==> src/rtl/drive_sequencer.sv <==
// Pad-drive sequencer: aligns pwm to the pattern buffer, inserts a programmable
// break-before-make dead time on every phase change, then steps a tweak pattern.
//
// state    | meaning
// ---------+-----------------------------------------------------------
// st_off   | after reset, outputs off, waiting for the first phase edge
// st_dead  | dead-time count running, outputs off
// st_drive | p/n phase drive and tweak step pattern applied
module drive_sequencer #(
   parameter int buffer_width = 8,
   parameter int no_steps     = 8,
   parameter int delay_width  = 8
) (
   input  logic                    clk,
   input  logic                    rst_n,
   input  logic                    enable,
   input  logic                    pwm,
   input  logic [buffer_width-1:0] p_drive,
   input  logic [buffer_width-1:0] n_drive,
   input  logic [buffer_width-1:0] tweak_delay,
   input  logic [buffer_width-1:0] tweak_sense,
   input  logic [buffer_width-1:0] tweak_drive_0,
   input  logic [buffer_width-1:0] tweak_drive_1,
   input  logic [buffer_width-1:0] tweak_drive_2,
   input  logic [buffer_width-1:0] tweak_drive_3,
   input  logic [buffer_width-1:0] tweak_drive_4,
   input  logic [buffer_width-1:0] tweak_drive_5,
   input  logic [buffer_width-1:0] tweak_drive_6,
   input  logic [buffer_width-1:0] tweak_drive_7,
   output logic [buffer_width-1:0] p_out,
   output logic [buffer_width-1:0] n_out,
   output logic [buffer_width-1:0] tweak_out,
   output logic [2:0]              step,
   output logic                    active
);

   localparam logic [2:0] last_step = 3'(no_steps - 1);

   typedef enum logic [1:0] {
      st_off,
      st_dead,
      st_drive
   } state_t;

   state_t                  state_q,     state_d;
   logic                    pwm_d1_q,    pwm_d1_d;
   logic                    pwm_d2_q,    pwm_d2_d;
   logic [delay_width-1:0]  dcnt_q,      dcnt_d;
   logic [2:0]              step_cnt_q,  step_cnt_d;
   logic [buffer_width-1:0] p_out_q,     p_out_d;
   logic [buffer_width-1:0] n_out_q,     n_out_d;
   logic [buffer_width-1:0] tweak_out_q, tweak_out_d;
   logic [2:0]              step_out_q,  step_out_d;
   logic                    active_q,    active_d;

   logic                    edge_det;
   logic                    drive_on;
   logic [delay_width-1:0]  delay_cap;
   logic [buffer_width-1:0] tweak_word;

   always_comb begin
      pwm_d1_d   = pwm;
      pwm_d2_d   = pwm_d1_q;
      edge_det   = (pwm_d1_q != pwm_d2_q);
      delay_cap  = tweak_delay[delay_width-1:0];
      state_d    = state_q;
      dcnt_d     = dcnt_q;
      step_cnt_d = step_cnt_q;

      // A phase edge restarts the sequence from any state.
      if (edge_det) begin
         dcnt_d     = delay_cap;
         step_cnt_d = 3'd0;
         state_d    = (delay_cap != '0) ? st_dead : st_drive;
      end else begin
         case (state_q)
            st_dead: begin
               if (dcnt_q <= delay_width'(1)) begin
                  dcnt_d  = '0;
                  state_d = st_drive;
               end else begin
                  dcnt_d = dcnt_q - delay_width'(1);
               end
            end
            st_drive: begin
               if (step_cnt_q != last_step) step_cnt_d = step_cnt_q + 3'd1;
            end
            default: ;
         endcase
      end

      case (step_cnt_q)
         3'd0:    tweak_word = tweak_drive_0;
         3'd1:    tweak_word = tweak_drive_1;
         3'd2:    tweak_word = tweak_drive_2;
         3'd3:    tweak_word = tweak_drive_3;
         3'd4:    tweak_word = tweak_drive_4;
         3'd5:    tweak_word = tweak_drive_5;
         3'd6:    tweak_word = tweak_drive_6;
         default: tweak_word = tweak_drive_7;
      endcase

      // Gating p on phase 1 and n on phase 0 is what prevents shoot-through.
      drive_on    = (state_q == st_drive) && enable;
      p_out_d     = (drive_on &&  pwm_d2_q) ? p_drive : '1;
      n_out_d     = (drive_on && !pwm_d2_q) ? n_drive : '0;
      tweak_out_d = drive_on ? (tweak_word & tweak_sense) : '0;
      step_out_d  = step_cnt_q;
      active_d    = drive_on;
   end

   always_ff @(posedge clk) begin
      if (!rst_n) begin
         state_q     <= st_off;
         pwm_d1_q    <= 1'b0;
         pwm_d2_q    <= 1'b0;
         dcnt_q      <= '0;
         step_cnt_q  <= 3'd0;
         p_out_q     <= '1;
         n_out_q     <= '0;
         tweak_out_q <= '0;
         step_out_q  <= 3'd0;
         active_q    <= 1'b0;
      end else begin
         state_q     <= state_d;
         pwm_d1_q    <= pwm_d1_d;
         pwm_d2_q    <= pwm_d2_d;
         dcnt_q      <= dcnt_d;
         step_cnt_q  <= step_cnt_d;
         p_out_q     <= p_out_d;
         n_out_q     <= n_out_d;
         tweak_out_q <= tweak_out_d;
         step_out_q  <= step_out_d;
         active_q    <= active_d;
      end
   end

   assign p_out     = p_out_q;
   assign n_out     = n_out_q;
   assign tweak_out = tweak_out_q;
   assign step      = step_out_q;
   assign active    = active_q;

endmodule

==> config.mk <==
export PLATFORM = ihp-sg13g2
export DESIGN_NAME = drive_sequencer
export DESIGN_NICKNAME = d
export VERILOG_FILES = /design/src/rtl/drive_sequencer.sv
export SDC_FILE = /design/constraint.sdc
export NUM_CORES = 1
export LEC_CHECK = 0
export BUFFER_PORTS_ARGS = -buffer_cell sg13g2_buf_2
export CAP_MARGIN = 5
export CORE_UTILIZATION = 25
export CTS_BUF_LIST = sg13g2_buf_8 sg13g2_buf_16
export CTS_CLUSTER_DIAMETER = 120
export CTS_CLUSTER_SIZE = 7
export DETAILED_ROUTE_END_ITERATION = 10
export HOLD_SLACK_MARGIN = 0.03
export PLACE_DENSITY_LB_ADDON = 0.05
export SYNTH_ARGS = -nofsm -noshare
export SYNTH_HDL_FRONTEND = slang
export SYNTH_SLANG_ARGS = --single-unit
==> constraint.sdc <==
create_clock -name clk -period 1.95 [get_ports clk]
set_input_delay 0.195 -clock clk [delete_from_list [all_inputs] [get_ports clk]]
set_output_delay 0.195 -clock clk [all_outputs]
set_load 0.03 [all_outputs]
==> run_results.csv <==
group,metric,value,unit
floorplanning,dieWidth,165,um
critical_path,slowest_stage,"nand2_1",
sta,fin_crit,1.23,ns
clocking,clockBufferDepth,2,
global_routing,grt_pass1_vias,2278,
floorplanning,fp.coreArea,16100,um2
floorplanning,tap_cells,0,
placement,gp_congestion,0.484,
logic_synthesis,syn-cell-area,4200,um2
clocking,holdBufCountCts,0,
placement,post-place-ws,0.697,ns
sta,max_freq,812,MHz
clocking,ctsResizeCount,0,
clocking,cts_tree,"built",
job,drv_cap,0,
detailed_routing,vias_per_cell,5.09,
detailed_routing,dr_total_vias,2088,
logic_synthesis,yosysWarnings,1,
floorplanning,fp.dieH,165,um
logic_synthesis,ys_types,34,
clocking,clk_pin_slew,0.03,ns
critical_path,cp_cell_sequence,"nor2b_2 > and3_2 > buf_1 > nand2_1 > or2_1",
finish,fin_nets,507,
finish,stdcell_count,410,
logic_synthesis,syn-mean-instance-area,18.8,um2
critical_path,cp-start-kind,"flop",
power,vdd_drop_max,3.01,mV
floorplanning,rows,33,
power,p_leak,0.659,uW
sta,rsz0062_at_grt,"no",
sta,finalHoldViolations,0,
critical_path,required,2.00,ns
clocking,clock_sinks,43,
status,status,"finished, final reports clean",
clocking,numCtsBuffers,9,
floorplanning,initial_utilization,26.1,%
floorplanning,dieArea,27100,um2
detailed_routing,remaining_drc_errors,0,
placement,io_buffers,127,
critical_path,crit_arrival,1.29,ns
logic_synthesis,ys.flop_type,"dfrbpq_1",
critical_path,path_class,"flop to flop",
sta,setup_ws,0.718,ns
logic_synthesis,synth_cells,223,
logic_synthesis,yosysTopAreaCell,"dfrbpq_1",
sta,final-setup-viol-count,0,
finish,drive_gt1_share,34.9,%
detailed_routing,wl_per_cell,27.1,um
logic_synthesis,synth_area_leaders,"dfrbpq_1 50%, mux4_1 8.2%, a21oi_1 4.7%, mux2_1 4.3%, nand2_1 3.3%",
sta,final.period_utilization,63.2,%
global_routing,grtUsageTotal,5.61,%
global_routing,grt_start_max_net_pins,9,
finish,diodes,0,
placement,placed_area,5640,um2
critical_path,max_stage_delay,0.22,ns
global_routing,grt_overflow_total,0,
sta,maxSlewViolCount,0,
sta,setup_tns,0,ns
detailed_routing,drtPass1Iterations,4,
critical_path,cp_max_fo,8,
logic_synthesis,synth.most_common_cell,"dfrbpq_1",
detailed_routing,first_iter_violations,120,
global_routing,grt_pass1_wl,16300,um
logic_synthesis,synthTopCellsByCount,"43 x dfrbpq_1, 22 x a21oi_1, 19 x nand2_1",
finish,areaGrowthSynthToFinish,40.0,%
clocking,post-cts-setup-buffers,0,
sta,worstMarginPinSlew,0.372,ns
detailed_routing,routed_wl,11100,um
logic_synthesis,ys_seq_elements,43,
sta,relSlewSlack,85.2,%
global_routing,grt_antenna_before_repair,0,
floorplanning,num_io_pins,128,
placement,hpwl,9180,um
critical_path,end_kind,"flop",
finish,design_area,5880,um2
min_path,min_path_type,"input pin to flop",
power,cellPowerDensity,349,nW/um2
detailed_routing,ant_nets,0,
clocking,root_buffer,"buf_8",
clocking,h-tree-depth,3,
sta,drv_fanout,0,
clocking,clock_latency,0.17,ns
logic_synthesis,synth_top_cell_area_share,50.1,%
logic_synthesis,seq_area_frac_synth,50.1,%
sta,fin_skew,0.00355,ns
placement,dp_cells,396,
## state kept, by name, indices dropped and copies added (netlist names)
signal      cells
active          1
dcnt_q          8
n_out           8
p_out           8
pwm_d1_q        1
pwm_d2_q        1
state_q         2
step            3
step_cnt_q      3
tweak_out       8
## power breakdown
part	switching (uW)	internal [uW]	total [uW]
sequential	21.1	1210	1230
clock	243	347	590
combinational	109	124	233
## cell families after synthesis
logic type      synth area share (%)
compound gates                  9.50
simple gates                    22.2
other cells                    0.173
xor+xnor                        2.07
buf+inv                         3.50
mux                             12.5
flops                           50.1
## critical path, delay by kind of cell (launching register included)
family	cells	cell delay, ns
flops	1	0.20
buf+inv	1	0.18
simple gates	4	0.73
## final timing paths
check                           slack [ns]            to  cells after the start      startpoint
worst max-delay path                  0.72      p_out[0]                      5      state_q[1]
worst min-delay path                  0.17  tweak_out[4]                      3  tweak_sense[4]
worst max register to register        0.72      p_out[0]                      5      state_q[1]
worst min register to register        0.32      pwm_d2_q                      1        pwm_d1_q
## metrics by stage
step,hold slack [ns],utilization (%),total power (uW)
final,0.167,36.5,2050
after global routing,0.143,36.5,2150
after CTS,0.154,36.5,2080
after detailed placement,0.311,35.0,1470
after global placement,0.308,35.0,1480
after floorplan,0.276,-,1370
## area by class of cell
cell class / instances / area [um2]
tie cells: 43 / 312
repair buffers: 142 / 1260
inverters: 4 / 23.6
clock inverters: 5 / 27.2
flip-flops and latches: 43 / 2110
fillers: 1085 / 10200
clock buffers: 9 / 212
multi-input cells: 164 / 1940
## metal layers
metal   wire length (um)  global-route usage [%]  up-vias
Metal1                 -                       -     1166
Metal4                99                       0        0
Metal5                 0                       0        -
Metal2              6490                    14.8      908
Metal3              4510                    8.34       14
## cells in the final DEF (no fill, tap or decap), types with 2 or more instances in the layout
master    Yosys  layout
nor2_1        7       7
inv_1         3       8
nor3_1        4       4
nor2b_2       2       2
xor2_1        3       3
buf_8         1       9
a21o_1        3       3
buf_2         3     127
buf_1         4      15
xnor2_1       3       3
mux4_1        9       9
nand2_1      19      19
dfrbpq_1     43      43
and3_1        8       8
nand2b_1      5       5
tiehi         1      43
a22oi_1       5       5
nor2b_1       5       5
and2_1       14      14
mux2_1       10      10
nand3_1      13      13
a221oi_1      2       2
nand4_1       2       2
a21oi_1      22      22
nor4_1        4       4
or2_1        10      10
nand3b_1      3       3
o21ai_1       7       7
Power figures use the tool's default switching activity.
